File: config.mk
export PLATFORM = ihp-sg13g2
export DESIGN_NAME = iter_multdiv_unit
export DESIGN_NICKNAME = d
export VERILOG_FILES = /design/src/rtl/iter_multdiv_unit.sv
export SDC_FILE = /design/constraint.sdc
export NUM_CORES = 1
export LEC_CHECK = 0
export BUFFER_PORTS_ARGS = -buffer_cell sg13g2_buf_2
export CORE_ASPECT_RATIO = 0.5
export CORE_UTILIZATION = 45
export CTS_CLUSTER_DIAMETER = 100
export DETAILED_ROUTE_END_ITERATION = 16
export PLACE_DENSITY = 0.61
export RECOVER_POWER = 25
export SLEW_MARGIN = 25
export SYNTH_ARGS = -nofsm -noshare
export SYNTH_HDL_FRONTEND = slang
export SYNTH_SLANG_ARGS = --single-unit
File: constraint.sdc
create_clock -name clock -period 9.6 [get_ports clock]
set_input_delay 0.48 -clock clock [delete_from_list [all_inputs] [get_ports clock]]
set_output_delay 0.48 -clock clock [all_outputs]
set_load 0.05 [all_outputs]
File: src/rtl/iter_multdiv_unit.sv
// Iterative signed multiply/divide unit with start/ack handshake, flush and exception reporting.
// Optional MULTDIV_EARLY_DONE_EN: multiply finishes once the remaining multiplier bits are zero.
module iter_multdiv_unit #(
    parameter int unsigned WIDTH = 32,
    parameter int unsigned CNT_W = $clog2(WIDTH) + 1
) (
    input  logic             clock,
    input  logic             reset,
    input  logic             start,
    input  logic             op,
    input  logic [WIDTH-1:0] operand_a,
    input  logic [WIDTH-1:0] operand_b,
    input  logic             flush,
    input  logic             result_ack,
    output logic             ready,
    output logic             busy,
    output logic             result_valid,
    output logic [WIDTH-1:0] result,
    output logic             exception
);

    typedef enum logic [1:0] {StIdle, StRun, StDone} state_e;

    localparam logic [WIDTH-1:0] MinVal = {1'b1, {(WIDTH-1){1'b0}}};

    state_e             state_q, state_d;
    logic [CNT_W-1:0]   cnt_q, cnt_d;
    logic               op_q, op_d;
    logic               neg_q, neg_d;
    logic               ovf_q, ovf_d;
    logic               dvz_q, dvz_d;
    logic [2*WIDTH-1:0] acc_q, acc_d;
    logic [2*WIDTH-1:0] mcand_q, mcand_d;
    logic [WIDTH-1:0]   mplier_q, mplier_d;
    logic [WIDTH-1:0]   result_q, result_d;
    logic               exc_q, exc_d;

    logic [WIDTH-1:0]   mag_a, mag_b;
    logic               load;
    logic               last_step;
    logic               mul_done;
    logic [2*WIDTH-1:0] mul_acc_nxt, prod;
    logic [WIDTH:0]     rem_shift, rem_diff, rem_nxt;
    logic [WIDTH-1:0]   quo_nxt, quo_signed;

    assign mag_a = operand_a[WIDTH-1] ? -operand_a : operand_a;
    assign mag_b = operand_b[WIDTH-1] ? -operand_b : operand_b;

    assign ready        = (state_q != StRun);
    assign busy         = (state_q == StRun);
    assign result_valid = (state_q == StDone);
    assign result       = result_q;
    assign exception    = exc_q;

    assign load      = ready && start;
    assign last_step = (cnt_q == CNT_W'(1));

`ifdef MULTDIV_EARLY_DONE_EN
    assign mul_done = last_step || (mplier_q[WIDTH-1:1] == '0);
`else
    assign mul_done = last_step;
`endif

    // Multiply datapath: shift-add of magnitudes, sign applied on the final step
    assign mul_acc_nxt = acc_q + (mplier_q[0] ? mcand_q : '0);
    assign prod        = neg_q ? -mul_acc_nxt : mul_acc_nxt;

    // Divide datapath: restoring step, remainder kept in the low bits of acc_q
    assign rem_shift  = {acc_q[WIDTH-1:0], mplier_q[WIDTH-1]};
    assign rem_diff   = rem_shift - {1'b0, mcand_q[WIDTH-1:0]};
    assign rem_nxt    = rem_diff[WIDTH] ? rem_shift : rem_diff;
    assign quo_nxt    = {mplier_q[WIDTH-2:0], ~rem_diff[WIDTH]};
    assign quo_signed = neg_q ? -quo_nxt : quo_nxt;

    always_comb begin
        state_d  = state_q;
        cnt_d    = cnt_q;
        op_d     = op_q;
        neg_d    = neg_q;
        ovf_d    = ovf_q;
        dvz_d    = dvz_q;
        acc_d    = acc_q;
        mcand_d  = mcand_q;
        mplier_d = mplier_q;
        result_d = result_q;
        exc_d    = exc_q;

        case (state_q)
            StRun: begin
                cnt_d = cnt_q - CNT_W'(1);
                if (op_q) begin
                    acc_d    = {{(WIDTH-1){1'b0}}, rem_nxt};
                    mplier_d = quo_nxt;
                    if (dvz_q) begin
                        state_d  = StDone;
                        cnt_d    = '0;
                        result_d = '0;
                        exc_d    = 1'b1;
                    end else if (last_step) begin
                        state_d  = StDone;
                        result_d = quo_signed;
                        exc_d    = ovf_q;
                    end
                end else begin
                    acc_d    = mul_acc_nxt;
                    mcand_d  = mcand_q << 1;
                    mplier_d = mplier_q >> 1;
                    if (mul_done) begin
                        state_d  = StDone;
                        cnt_d    = '0;
                        result_d = prod[WIDTH-1:0];
                        exc_d    = (prod[2*WIDTH-1:WIDTH] != {WIDTH{prod[WIDTH-1]}});
                    end
                end
            end
            StDone: begin
                if (!start && result_ack) state_d = StIdle;
            end
            StIdle: ;
            default: state_d = StIdle;
        endcase

        // Accept from IDLE or DONE; start outranks ack in DONE
        if (load) begin
            state_d  = StRun;
            cnt_d    = CNT_W'(WIDTH);
            op_d     = op;
            neg_d    = operand_a[WIDTH-1] ^ operand_b[WIDTH-1];
            ovf_d    = op && (operand_a == MinVal) && (operand_b == {WIDTH{1'b1}});
            dvz_d    = op && (operand_b == '0);
            acc_d    = '0;
            mcand_d  = {{WIDTH{1'b0}}, (op ? mag_b : mag_a)};
            mplier_d = op ? mag_a : mag_b;
        end

        if (flush) begin
            state_d  = StIdle;
            cnt_d    = '0;
            result_d = '0;
            exc_d    = 1'b0;
        end
    end

    always_ff @(posedge clock or negedge reset) begin
        if (!reset) begin
            state_q  <= StIdle;
            cnt_q    <= '0;
            op_q     <= 1'b0;
            neg_q    <= 1'b0;
            ovf_q    <= 1'b0;
            dvz_q    <= 1'b0;
            acc_q    <= '0;
            mcand_q  <= '0;
            mplier_q <= '0;
            result_q <= '0;
            exc_q    <= 1'b0;
        end else begin
            state_q  <= state_d;
            cnt_q    <= cnt_d;
            op_q     <= op_d;
            neg_q    <= neg_d;
            ovf_q    <= ovf_d;
            dvz_q    <= dvz_d;
            acc_q    <= acc_d;
            mcand_q  <= mcand_d;
            mplier_q <= mplier_d;
            result_q <= result_d;
            exc_q    <= exc_d;
        end
    end

endmodule

After elaboration in Yosys (flattened, before gate mapping)
Cells that the tools add are included.
{"block": "word_totals", "in_bits": 70, "wordCells": 88, "register_bits": 205, "out_inout_bits": 36}
{"block": "classes", "n_bitwise": 2, "addsub": 7, "n_mux": 42, "eq_ne": 10, "n_reduce_logical": 16}
{"operator": "$mux 64", "count": 8}
{"operator": "$mux 32", "count": 14}
{"operator": "$neg 32->32", "count": 3}
{"operator": "$add 64x64->64", "count": 1}
{"operator": "$eq 32x32->1 const B", "count": 2}
{"operator": "$neg 64->64", "count": 1}
{"operator": "$mux 6", "count": 6}
{"operator": "$mux 33", "count": 1}
{"operator": "$sub 33x32->33", "count": 1}
{"operator": "$logic_not 32->1", "count": 1}
{"operator": "$ne 32x32->1", "count": 1}
{"operator": "$mux 2", "count": 6}
{"operator": "$reduce_bool 3->1", "count": 3}
{"operator": "$eq 6x1->1 const B", "count": 1}
{"operator": "$mux 1", "count": 6}
{"operator": "$pmux 2 s3", "count": 1}
{"operator": "$sub 6x1->6 const B", "count": 1}
{"operator": "$logic_and 1x1->1", "count": 5}
{"operator": "$ne 2x1->1 const B", "count": 2}
{"operator": "$ne 4x2->1 const B", "count": 1}
{"operator": "$reduce_and 2->1", "count": 2}
{"operator": "$reduce_bool 2->1", "count": 2}
{"operator": "$ne 3x3->1 const B", "count": 1}
{"operator": "$reduce_and 3->1", "count": 1}
{"operator": "other kinds (6)", "count": 6}

Logic depth before layout (Yosys ltp)
Gate-level depths: netlist of the first run.
{"block": "depth", "depth_word": 9, "mapped_depth": 30, "mapped_depth_nobuf": 19}

Worst setup path after synthesis of the first run
No wires, ideal clock.
{"block": "synth_path", "path_type": "register to register", "start": "register mcand_q[6]", "end": "register exc_q, in the netlist exception", "period_less_slack_ps": 3442, "path_slack_ps": 6158, "path_stages_with_launch": 27, "required_ps": 9482, "n_path_buf": 7, "setup_ps": 118, "arrival_ps": 3324, "cell_sequence": "dfrbpq_1 buf_8 or2_1 buf_8 nand3b_1 nand3b_1 a221oi_1 buf_2 a221oi_1 buf_8 o21ai_1 xnor2_1 or4_1 nor4_2 nand4_1 buf_4 nor4_2 nand4_1 buf_4 nor3_2 buf_8 nand4_1 nor2b_2 a21oi_2 xor2_1 a221oi_1 a21o_1"}
{"block": "synth_via", "elab_chain_len": 9}
{"item": "from (decl)", "line": "33", "text": "logic [2*WIDTH-1:0] mcand_q, mcand_d;"}
{"item": "from (signal assigned)", "line": "165", "text": "mcand_q <= mcand_d;"}
{"item": "$mux 64 *", "line": "65", "text": "assign mul_acc_nxt = acc_q + (mplier_q[0] ? mcand_q : '0);"}
{"item": "$add 64x64->64 *", "line": "65"}
{"item": "$neg 64->64", "line": "66", "text": "assign prod = neg_q ? -mul_acc_nxt : mul_acc_nxt;"}
{"item": "$mux 64 *", "line": "66"}
{"item": "$ne 32x32->1 *", "line": "112", "text": "exc_d = (prod[2*WIDTH-1:WIDTH] != {WIDTH{prod[WIDTH-1]}});"}
{"item": "$mux 1 *", "line": "108", "text": "if (mul_done) begin"}
{"item": "$mux 1 *", "line": "91", "text": "if (op_q) begin"}
{"item": "$mux 1 *", "line": "88", "text": "case (state_q)"}
{"item": "$mux 1 *", "line": "136", "text": "if (flush) begin"}
{"item": "to (signal assigned)", "line": "156", "text": "exc_q <= 1'b0;"}
{"item": "to (signal assigned)", "line": "168", "text": "exc_q <= exc_d;"}
{"item": "to (decl)", "line": "36", "text": "logic exc_q, exc_d;"}
Every way passes the cells marked *; elsewhere a longest branch is shown, timed or not. The select of a mux whose other input is x is not followed.
A chain may end at the register's enable or synchronous reset.

Final worst setup path of the first run
{"block": "layout_path", "start": "register mplier_q[0]", "end": "register exc_q, in the netlist exception"}
{"block": "layout_via", "elab_chain_len": 9}
{"item": "from (decl)", "line": "34", "text": "logic [WIDTH-1:0] mplier_q, mplier_d;"}
{"item": "from (signal assigned)", "line": "166", "text": "mplier_q <= mplier_d;"}
{"item": "$mux 64 *", "line": "65"}
{"item": "$add 64x64->64 *", "line": "65"}
{"item": "$neg 64->64", "line": "66"}
{"item": "$mux 64 *", "line": "66"}
{"item": "$ne 32x32->1 *", "line": "112"}
{"item": "$mux 1 *", "line": "108"}
{"item": "$mux 1 *", "line": "91"}
{"item": "$mux 1 *", "line": "88"}
{"item": "$mux 1 *", "line": "136"}
Marked as above.

==> results by group, run 1 <==
Power
  – Static leakage: 3150 nW
  – Power Dens Cells: a little over 80 nW/um^2
  – Peak VDD IR: 0.00514 V

Critical path
  – Crit Path Category: reg -> reg
  – Critical Path Source Type: flop
  – Largest fanout on the critical path: 8
  – Slowest stage delay, CP: 0.39 ns
  – Worst Path Required: 9.74 ns
  – Nature of the critical path endpoint: flop
  – Most used cell, CP: buf_1
  – R2R Setup Slk: about 4.2 ns
  – Arrival time at the worst endpoint: 5.52 ns
  – CP max-delay cell: nand4_1

Synthesis
  – Syn_area_per_cell: 12.0 um^2
  – Seq/Total Area, Yosys: 24.5%
  – Post-Syn Nets: 3481
  – Synth Instances: 3411
  – Warnings, synthesis: 1
  – Distinct cells, synth: 39
  – Mapped Area: around 40000 um^2
  – #FFs+latches synth: ~210
  – Most used flip-flop cell after synthesis: dfrbpq_1

Floorplanning
  – Die extent in x: 462 um
  – Die Ht: ~250 um
  – IO Pins: 106
  – Die area: 115000 um^2
  – Row Count: 56
  – CORE AREA: 90300 um^2
  – Starting Density: 45.5%
  – Tapcells: 0

Global routing
  – Pin count of the biggest net entering global routing: 9
  – Total track usage: 11.0%
  – Initial antenna violation count: 0
  – Total global routing overflow: 0
  – Vias in the first global route: between 20000 and 25000
  – First-pass GRT wire length: between 150000 and 200000 um

STA
  – Pins Over Slew Limit: 0
  – Max-slew headroom: 71.2%
  – Fmax: around 0.19 GHz
  – Tcrit/Tclk final: 56.1%
  – Skew final: 0.0151 ns
  – Min cycle time layout: approximately 5.4 ns
  – Hold Fails Final Rpt: 0
  – Setup TNS: 0 ns
  – RSZ-0062 raised after global routing: no
  – Worst slew pin tran: ~0.72 ns
  – Max-fanout violation count: 0
  – Final setup vio count: 0

Drt
  – Drt drc: 0
  – Antenna-violating nets left: 0
  – Via count: 23283
  – Iter 0 DRT Violations: 1573
  – Final WL: 99100 um
  – WL/cell: ~29 um
  – First-pass detailed-route iteration total: 5
  – Vias/cell: around 6.7

Final layout
  – Post-route insts no fill: 3460
  – Syn-to-layout area delta: 2.71%
  – Final net count: 3528
  – N_diodes: 0
  – Finished Cell Area: around 42000 um^2
  – Core Util, Final: 46.7%
  – Fraction of layout cells with a size suffix above 1: 3.73%
  – Fillers: 5727

Clocking
  – H-tree Lvls: 2
  – Setup repair bufs after CTS: 0
  – Clock Sinks: 205
  – CTS root buf: buf_16
  – Skew-Pair Late Insertion Delay: 0.27 ns
  – Post-CTS Resized: 0
  – CTS clk-pin slew, worst paths: 0.03 ns
  – Max Root-Sink Buffers: 3
  – Num CTS Buffers: 31
  – Hold-fix buffers, CTS: 0
  – CTS tree: built

Place
  – Final Wtd Congestion: 0.549
  – Placed Cells: 3425
  – Post-DP HPWL: between 80000 and 90000 um
  – Placed instance area: 40700 um^2
  – # port buffers: 105

Worst hold path
  – Hold crit path type: reg -> reg

Status
  – Status: completed

Job
  – Max-Cap Viols: 0
[sequential cells by signal, summed over array words and instances (netlist names)]
register   count
mplier_q      32
neg_q          1
result        32
state_q        2
cnt_q          6
ovf_q          1
mcand_q       64
dvz_q          1
acc_q         64
op_q           1
exception      1
[Yosys cell counts, types with 14 or more instances]
cell        n  area [um^2]
nand2_1   347         2520
nor4_1     50          544
a22oi_1   120         1300
nand4_1    43          468
and4_1     14          203
xnor2_1   209         3030
or3_1      16          203
dfrbpq_1  205        10000
nand3_1   141         1280
nor2_1    280         2030
and3_1     25          318
o21ai_1   390         3540
or2_1      51          463
buf_8      14          330
and2_1     62          562
buf_2      58          526
a21o_1     36          457
buf_1     340         2470
mux2_1     71         1290
nor3_1    106          962
xor2_1    106         1540
nand2b_1   61          553
nand3b_1   23          292
inv_1     157          855
nor2b_1    78          708
buf_4      30          435
a221oi_1   78         1130
a21oi_1   261         2370
[power by group]
group | total [mW] | switching (mW) | internal [mW]
registers | 1.40 | 0.108 | 1.29
logic | 1.29 | 0.813 | 0.475
clock network | 0.785 | 0.282 | 0.501
[per-stage QoR]
| step | setup slack, ns | total power, mW | hold WS [ns] |
|---|---|---|---|
| 5_1_grt | 3.72 | 3.66 | 0.317 |
| 3_3_place_gp | 4.47 | 2.67 | 0.293 |
| 4_1_cts | 4.27 | 3.46 | 0.304 |
| 6_report | 4.22 | 3.47 | 0.304 |
| 3_5_place_dp | 4.31 | 2.68 | 0.297 |
| 2_1_floorplan | 6.16 | 2.38 | 0.264 |
[logic make-up (layout without fill, tap and decap cells)]
group                     after synthesis  count (layout)  share of synthesized area (%)
and+or+nand+nor                      1329            1329                           28.3
AOI/OAI and AO/OA                     888             888                           21.5
buffers and inverters                 603             652                           11.5
xor gates and xnor gates              315             315                           11.1
DFF                                   205             205                           24.5
muxes                                  71              71                           3.14
[worst max-delay path: cells and delay by family (launching register included)]
family | cells | cell delay [ns]
flip-flops | 1 | 0.22
buffers and inverters | 16 | 2.68
XOR/XNOR | 2 | 0.29
AO/OA/AOI/OAI | 4 | 0.40
AND/OR/NAND/NOR | 9 | 1.68
[placed cells by master, fill, tap and decap left out, types with 71 or more instances in the layout]
cell        n
a21oi_1   261
a221oi_1   78
a22oi_1   120
buf_1     387
buf_2      71
dfrbpq_1  205
inv_1     158
mux2_1     71
nand2_1   347
nand3_1   141
nor2_1    280
nor2b_1    78
nor3_1    106
o21ai_1   390
xnor2_1   209
xor2_1    106
[final timing paths]
path | endpoint | depth (start not counted) | from
worst min register to register | mcand_q[63] | 2 | mcand_q[63]
worst max register to register | exception | 31 | mplier_q[0]
worst min-delay path | mcand_q[63] | 2 | mcand_q[63]
min in group asynchronous | acc_q[47] | 1 | reset
worst max-delay path | exception | 31 | mplier_q[0]
max in group asynchronous | mcand_q[11] | 7 | reset
[layer usage]
metal / GRT usage (%) / up-vias / wire length (um)
Metal5: 0 / - / 93
Metal4: 0.239 / 9 / 4090
Metal3: 18.4 / 634 / 46200
Metal1: - / 11818 / -
Metal2: 25.9 / 10822 / 48700
[area by class of cell]
cell class,count,area (um^2),share of cell area [%]
Multi-Input combinational cell,2603,26300,62.4
Sequential cell,205,10000,23.8
Timing Repair Buffer,458,3450,8.19
Clock buffer,33,1500,3.55
Inverter,159,869,2.06
Clock inverter,2,12.7,0.0301
No activity file was read; power rests on OpenSTA's default activity.
==> inputs of run 2 (changes only) <==
- PLACE_DENSITY: 0.61 -> 0.64
- clock period: 9.6 -> 4.8 ns (I/O delays scaled with it)
==> results by group, run 2 (synthesized netlist as in run 1, its figures left out) <==
Status
  – Status: completed

Drt
  – DR WL Metal4: 5000 um (+22%)
  – Via count: 23920 (+2.7%)
  – Wire length on Metal2: 49400 um (+1.3%)
  – Drt drc: 0 (unchanged)
  – Uppermost layer routed: Metal5
  – First-pass detailed-route iteration total: 5 (unchanged)
  – Vias/cell: 6.82 (+1.3%)
  – Iter 0 DRT Violations: 1510 (-4.0%)
  – Final WL: 101000 um (+2.0%)
  – WL/cell: 28.8 um (+0.55%)
  – Antenna-violating nets left: 0 (unchanged)
  – Metal3 routed WL: 46700 um (+0.96%)

Power
  – Peak VDD IR: 0.00333 V (-35%)
  – Sw frac: 34.9% (+0.25 points)
  – Power after layout: 7.00 mW (+100%)
  – Static leakage: 3150 nW (about the same)
  – Int Power: 4.55 mW (+100%)
  – Clk network pwr share: 22.5% (about the same)
  – Gate power share: 37.2% (about the same)
  – Part of the power in registers: 40.2% (about the same)
  – Power Dens Cells: 164 nW/um^2 (+100%)
  – NetSw: 2.44 mW (+100%)

Global routing
  – Vias in the first global route: 22725 (-1.1%)
  – First-pass GRT wire length: 155000 um (+0.56%)
  – Total global routing overflow: 0 (unchanged)
  – Initial antenna violation count: 0 (unchanged)
  – Total track usage: 11.0% (+0.076 points)
  – Pin count of the biggest net entering global routing: 9 (unchanged)

Critical path
  – Largest fanout on the critical path: 8 (unchanged)
  – Nature of the critical path endpoint: flop
  – Worst Path Required: 4.94 ns (-4.80 ns)
  – End of the worst register-to-register path: exception
  – CP max-delay cell: dfrbpq_1
  – Critical R2R Launch: mplier_q[0]
  – R2r worst-path depth: 29 (-6.5%)
  – Critical Path Source Type: flop
  – R2R Setup Slk: 0.32 ns (-3.90 ns)
  – Slowest stage delay, CP: 0.26 ns (-0.13 ns)
  – Crit Path Category: reg -> reg
  – Arrival time at the worst endpoint: 4.62 ns (-0.90 ns)

STA
  – Pins Over Slew Limit: 0 (unchanged)
  – Max-slew headroom: 71.9% (+0.70 points)
  – Tcrit/Tclk final: 93.3% (+37 points)
  – Fmax: 0.223 GHz (+20%)
  – Worst hold slack: 0.202 ns (-0.102 ns)
  – Worst slew pin tran: 0.705 ns (-0.0175 ns)
  – Final setup vio count: 0 (unchanged)
  – Setup TNS: 0 ns (unchanged)
  – Min cycle time layout: 4.48 ns (-0.904 ns)
  – Skew final: 0.0124 ns (-0.00275 ns)
  – Hold Fails Final Rpt: 0 (unchanged)
  – Max-fanout violation count: 0 (unchanged)

Place
  – # port buffers: 105 (unchanged)
  – Final Wtd Congestion: 0.544 (-0.89%)
  – Placed Cells: 3444 (+0.55%)
  – Post-DP HPWL: 82000 um (+1.1%)

Final layout
  – Biggest regs: acc_q (64), mcand_q (64)
  – Fillers: 5604 (-2.1%)
  – Post-route insts no fill: 3509 (+1.4%)
  – Fraction of layout cells with a size suffix above 1: 4.08% (+0.35 points)
  – Most common cell after layout, fill and taps aside: buf_1
  – Final net count: 3577 (+1.4%)
  – N_diodes: 0 (unchanged)
  – Syn-to-layout area delta: 3.69%
  – Commonest cells after routing, fill and taps aside: 422 x buf_1, 390 x o21ai_1, 347 x nand2_1, 280 x nor2_1, 261 x a21oi_1

Worst hold path
  – Worst Hold Launch: result_ack
  – WHS Path Cells: 4 (+2)
  – Hold crit path type: in -> reg
  – Hold Crit Endpoint: state_q[1]

Floorplanning
  – Die Ht: 249 um (unchanged)
  – IO Pins: 106 (unchanged)
  – Die extent in x: 462 um (unchanged)
  – CORE AREA: 90300 um^2 (unchanged)
  – Tapcells: 0 (unchanged)
  – Row Count: 56 (unchanged)
  – Starting Density: 45.5% (unchanged)
  – Die area: 115000 um^2 (unchanged)

Clocking
  – H-tree Lvls: 2 (unchanged)
  – CTS tree: built
  – CTS root buf: buf_16
  – CTS clk-pin slew, worst paths: 0.03 ns (about the same)
  – Clock Sinks: 205 (unchanged)
  – Skew-Pair Late Insertion Delay: 0.27 ns (about the same)
  – Num CTS Buffers: 31 (unchanged)
  – Max Root-Sink Buffers: 3 (unchanged)
  – Hold-fix buffers, CTS: 0 (unchanged)

Job
  – Max-Cap Viols: 0 (unchanged)
## run 2: cell count changes in the layout (fill, tap and decap cells not counted), sizes merged
cell / previous run / this run
buf: 491 / 540
## run 2: critical path: cells and delay by family (launching register included)
kind	cells	cell delay, ns
AO/OA/AOI/OAI	6	0.63
XOR/XNOR	2	0.25
buffers and inverters	13	1.99
flip-flops	1	0.26
AND/OR/NAND/NOR	8	1.23
## run 2: power by group through the flow
stage          Sequential [mW]  Clock (mW)  Combinational (mW)
6_report                  2.82        1.58                2.61
5_1_grt                   2.84        1.65                2.86
4_1_cts                   2.81        1.58                2.57
3_5_place_dp              2.83           0                2.56
3_3_place_gp              2.83           0                2.53
2_1_floorplan             2.64           0                2.13
## run 2: worst max-delay path by stage
stage / start / to / slack [ns] / depth (start not counted)
2_1_floorplan: mcand_q[6] / exception / 1.36 / 26
3_3_place_gp: mplier_q[0] / exception / 0.16 / 27
3_5_place_dp: mplier_q[0] / exception / -0.04 / 27
4_1_cts: mplier_q[0] / exception / 0.03 / 25
5_1_grt: mplier_q[0] / exception / -0.04 / 31
6_report: mplier_q[0] / exception / 0.32 / 29
## run 2: area by class of cell
| class | instances | area (um^2) | area share (%) |
|---|---|---|---|
| clock inverter | 2 | 12.7 | 0.0298 |
| sequential | 205 | 10000 | 23.6 |
| timing repair buffer | 507 | 3860 | 9.05 |
| clock buffer | 33 | 1500 | 3.52 |
| inverter | 159 | 869 | 2.04 |
| multi-input combinational | 2603 | 26300 | 61.8 |
## run 2: what timing repair did
| item | CTS | global route |
|---|---|---|
| endpoints found under the setup margin | 1 | 1 |
| setup buffers | 1 | 29 |
| hold endpoints to repair | 0 | 0 |
| pin swaps | 1 | 10 |
| gates resized for setup | 0 | 3 |
## run 2: per-layer routing
layer   GRT usage, %  vias up
Metal5             0        -
Metal4         0.203        8
Metal1             -    11916
Metal2          26.4    11207
Metal3          18.4      789
## run 2: stage by stage
step	setup slack [ns]	utilization [%]	area [um^2]
detailed placement	-0.0388	45.3	40900
global placement	0.159	45.3	40900
floorplan	1.36	-	41100
finish	0.321	47.1	42600
global route	-0.0358	47.1	42600
CTS	0.0288	46.9	42400
==> inputs of run 3 (changes only) <==
- CORE_MARGIN: default -> 20
==> results by group, run 3 (synthesized netlist as in run 1, its figures left out) <==
Drt
  – First-pass detailed-route iteration total: 5 (unchanged)
  – Antenna-violating nets left: 0 (unchanged)
  – Wire length on Metal2: 48900 um (-1.0%)
  – Iter 0 DRT Violations: 1558 (+3.2%)
  – Vias/cell: 6.73 (-1.2%)
  – Drt drc: 0 (unchanged)
  – Final WL: 100000 um (-1.1%)
  – Via count: 23528 (-1.6%)
  – Metal3 routed WL: 46100 um (-1.3%)
  – WL/cell: 28.6 um (-0.63%)
  – DR WL Metal4: 5110 um (+2.1%)

Critical path
  – Arrival time at the worst endpoint: 4.65 ns (+0.03 ns)
  – End of the worst register-to-register path: exception
  – Most used cell, CP: buf_1
  – R2R Setup Slk: 0.30 ns (-0.03 ns)
  – R2r worst-path depth: 28 (-3.4%)
  – Crit Path Category: reg -> reg
  – Slowest stage delay, CP: 0.28 ns (+0.02 ns)
  – Worst Path Required: 4.95 ns (about the same)
  – CP max-delay cell: a221oi_1
  – Largest fanout on the critical path: 8 (unchanged)
  – Nature of the critical path endpoint: flop
  – Critical R2R Launch: mplier_q[0]
  – Critical Path Source Type: flop

Status
  – Status: completed

Global routing
  – Initial antenna violation count: 0 (unchanged)
  – First-pass GRT wire length: 154000 um (-0.77%)
  – Vias in the first global route: 22849 (+0.55%)
  – Total track usage: 10.6% (-0.45 points)
  – Total global routing overflow: 0 (unchanged)
  – Pin count of the biggest net entering global routing: 9 (unchanged)

Place
  – Post-DP HPWL: 81500 um (-0.68%)
  – Final Wtd Congestion: 0.558 (+2.7%)
  – DP Worst Slack: 0.0717 ns (+0.111 ns)
  – Placed instance area: 40800 um^2 (about the same)
  – # port buffers: 105 (unchanged)

Floorplanning
  – Row Count: 55 (-1.8%)
  – IO Pins: 106 (unchanged)
  – Die Ht: 254 um (+2.0%)
  – CORE AREA: 88700 um^2 (-1.8%)
  – Die extent in x: 467 um (+1.1%)
  – Tapcells: 0 (unchanged)
  – Die area: 118000 um^2 (+3.1%)
  – Starting Density: 46.3% (+0.83 points)

Job
  – Max-Cap Viols: 0 (unchanged)

STA
  – Max-fanout violation count: 0 (unchanged)
  – Worst hold slack: 0.165 ns (-0.0366 ns)
  – Min cycle time layout: 4.50 ns (+0.0257 ns)
  – Tcrit/Tclk final: 93.8% (+0.53 points)
  – Final setup vio count: 0 (unchanged)
  – Pins Over Slew Limit: 0 (unchanged)
  – Skew final: 0.0120 ns (-0.000368 ns)
  – Max-slew headroom: 75.1% (+3.2 points)
  – Hold Fails Final Rpt: 0 (unchanged)
  – Fmax: 0.222 GHz (-0.57%)
  – Setup TNS: 0 ns (unchanged)
  – Worst setup margin: 0.296 ns (-0.0257 ns)
  – Worst slew pin tran: 0.624 ns (-0.0807 ns)

Worst hold path
  – Worst Hold Launch: flush
  – WHS Path Cells: 2 (-2)
  – Hold crit path type: in -> reg
  – Hold Crit Endpoint: result[5]

Clocking
  – CTS tree: built
  – Skew-Pair Late Insertion Delay: 0.27 ns (about the same)
  – Num CTS Buffers: 31 (unchanged)
  – Hold-fix buffers, CTS: 0 (unchanged)
  – CTS root buf: buf_16
  – H-tree Lvls: 2 (unchanged)
  – Max Root-Sink Buffers: 3 (unchanged)
  – Clock Sinks: 205 (unchanged)
  – CTS clk-pin slew, worst paths: 0.03 ns (about the same)

Power
  – Static leakage: 3040 nW (-3.3%)
  – Gate power share: 37.1% (about the same)
  – Power Dens Cells: 165 nW/um^2 (+0.22%)
  – NetSw: 2.43 mW (-0.39%)
  – Sw frac: 34.8% (-0.14 points)
  – Part of the power in registers: 40.1% (about the same)
  – Peak VDD IR: 0.00519 V (+56%)
  – Clk network pwr share: 22.7% (+0.2 points)
  – Int Power: 4.56 mW (+0.23%)

Final layout
  – Most common cell after layout, fill and taps aside: buf_1
  – Fraction of layout cells with a size suffix above 1: 4.41% (+0.33 points)
  – Finished Cell Area: 42500 um^2 (-0.20%)
  – Biggest regs: acc_q (64), mcand_q (64)
  – Fillers: 5536 (-1.2%)
  – Core Util, Final: 47.9% (+0.76 points)
  – Final net count: 3563 (-0.39%)
  – N_diodes: 0 (unchanged)
  – Syn-to-layout area delta: 3.48%
  – Commonest cells after routing, fill and taps aside: 397 x buf_1, 390 x o21ai_1, 347 x nand2_1, 280 x nor2_1, 261 x a21oi_1
[run 3: worst max path at each step]
stage	start	end	slack (ns)
2_1_floorplan	mcand_q[6]	exception	1.36
3_3_place_gp	mplier_q[0]	exception	0.22
3_5_place_dp	mplier_q[0]	exception	0.07
4_1_cts	mplier_q[0]	exception	0.05
5_1_grt	mplier_q[0]	exception	-0.02
6_report	mplier_q[0]	exception	0.30
[run 3: metal layers]
layer	vias to the layer above	share of wire [%]	GRT usage, %
Metal5	-	0.010	0
Metal4	2	5.1	0.385
Metal3	684	46	17.8
Metal2	10955	49	24.8
Metal1	11887	-	-
[run 3: critical path, delay by kind of cell (launching register included)]
family          cells  cell delay (ns)
xor+xnor            2             0.29
compound gates      7             1.09
flops               1             0.25
buf+inv            12             1.86
simple gates        7             0.88
[run 3: metrics by stage]
| step | std cells | power, mW |
|---|---|---|
| finish | 3494 | 7.00 |
| global route | 3494 | 7.35 |
| CTS | 3473 | 6.97 |
| detailed placement | 3439 | 5.38 |
| global placement | 3439 | 5.35 |
| floorplan | 3411 | 4.77 |
[run 3: final cells by class]
type	count	area (um^2)	area share, %
multi-input cells	2603	26300	61.9
flip-flops and latches	205	10000	23.6
repair buffers	493	3760	8.84
clock buffers	34	1520	3.58
inverters	159	869	2.05
[run 3: power by group through the flow]
stage / registers [mW] / logic (mW) / clock network (mW)
finish: 2.81 / 2.60 / 1.59
global route: 2.83 / 2.85 / 1.67
CTS: 2.80 / 2.57 / 1.60
detailed placement: 2.82 / 2.56 / 0
global placement: 2.82 / 2.53 / 0
floorplan: 2.64 / 2.13 / 0
[run 3: repair_timing]
| item | in CTS | in global routing |
|---|---|---|
| endpoints found under the setup margin | 0 | 1 |
| setup buffers | 0 | 21 |
| gates resized for setup | 0 | 2 |
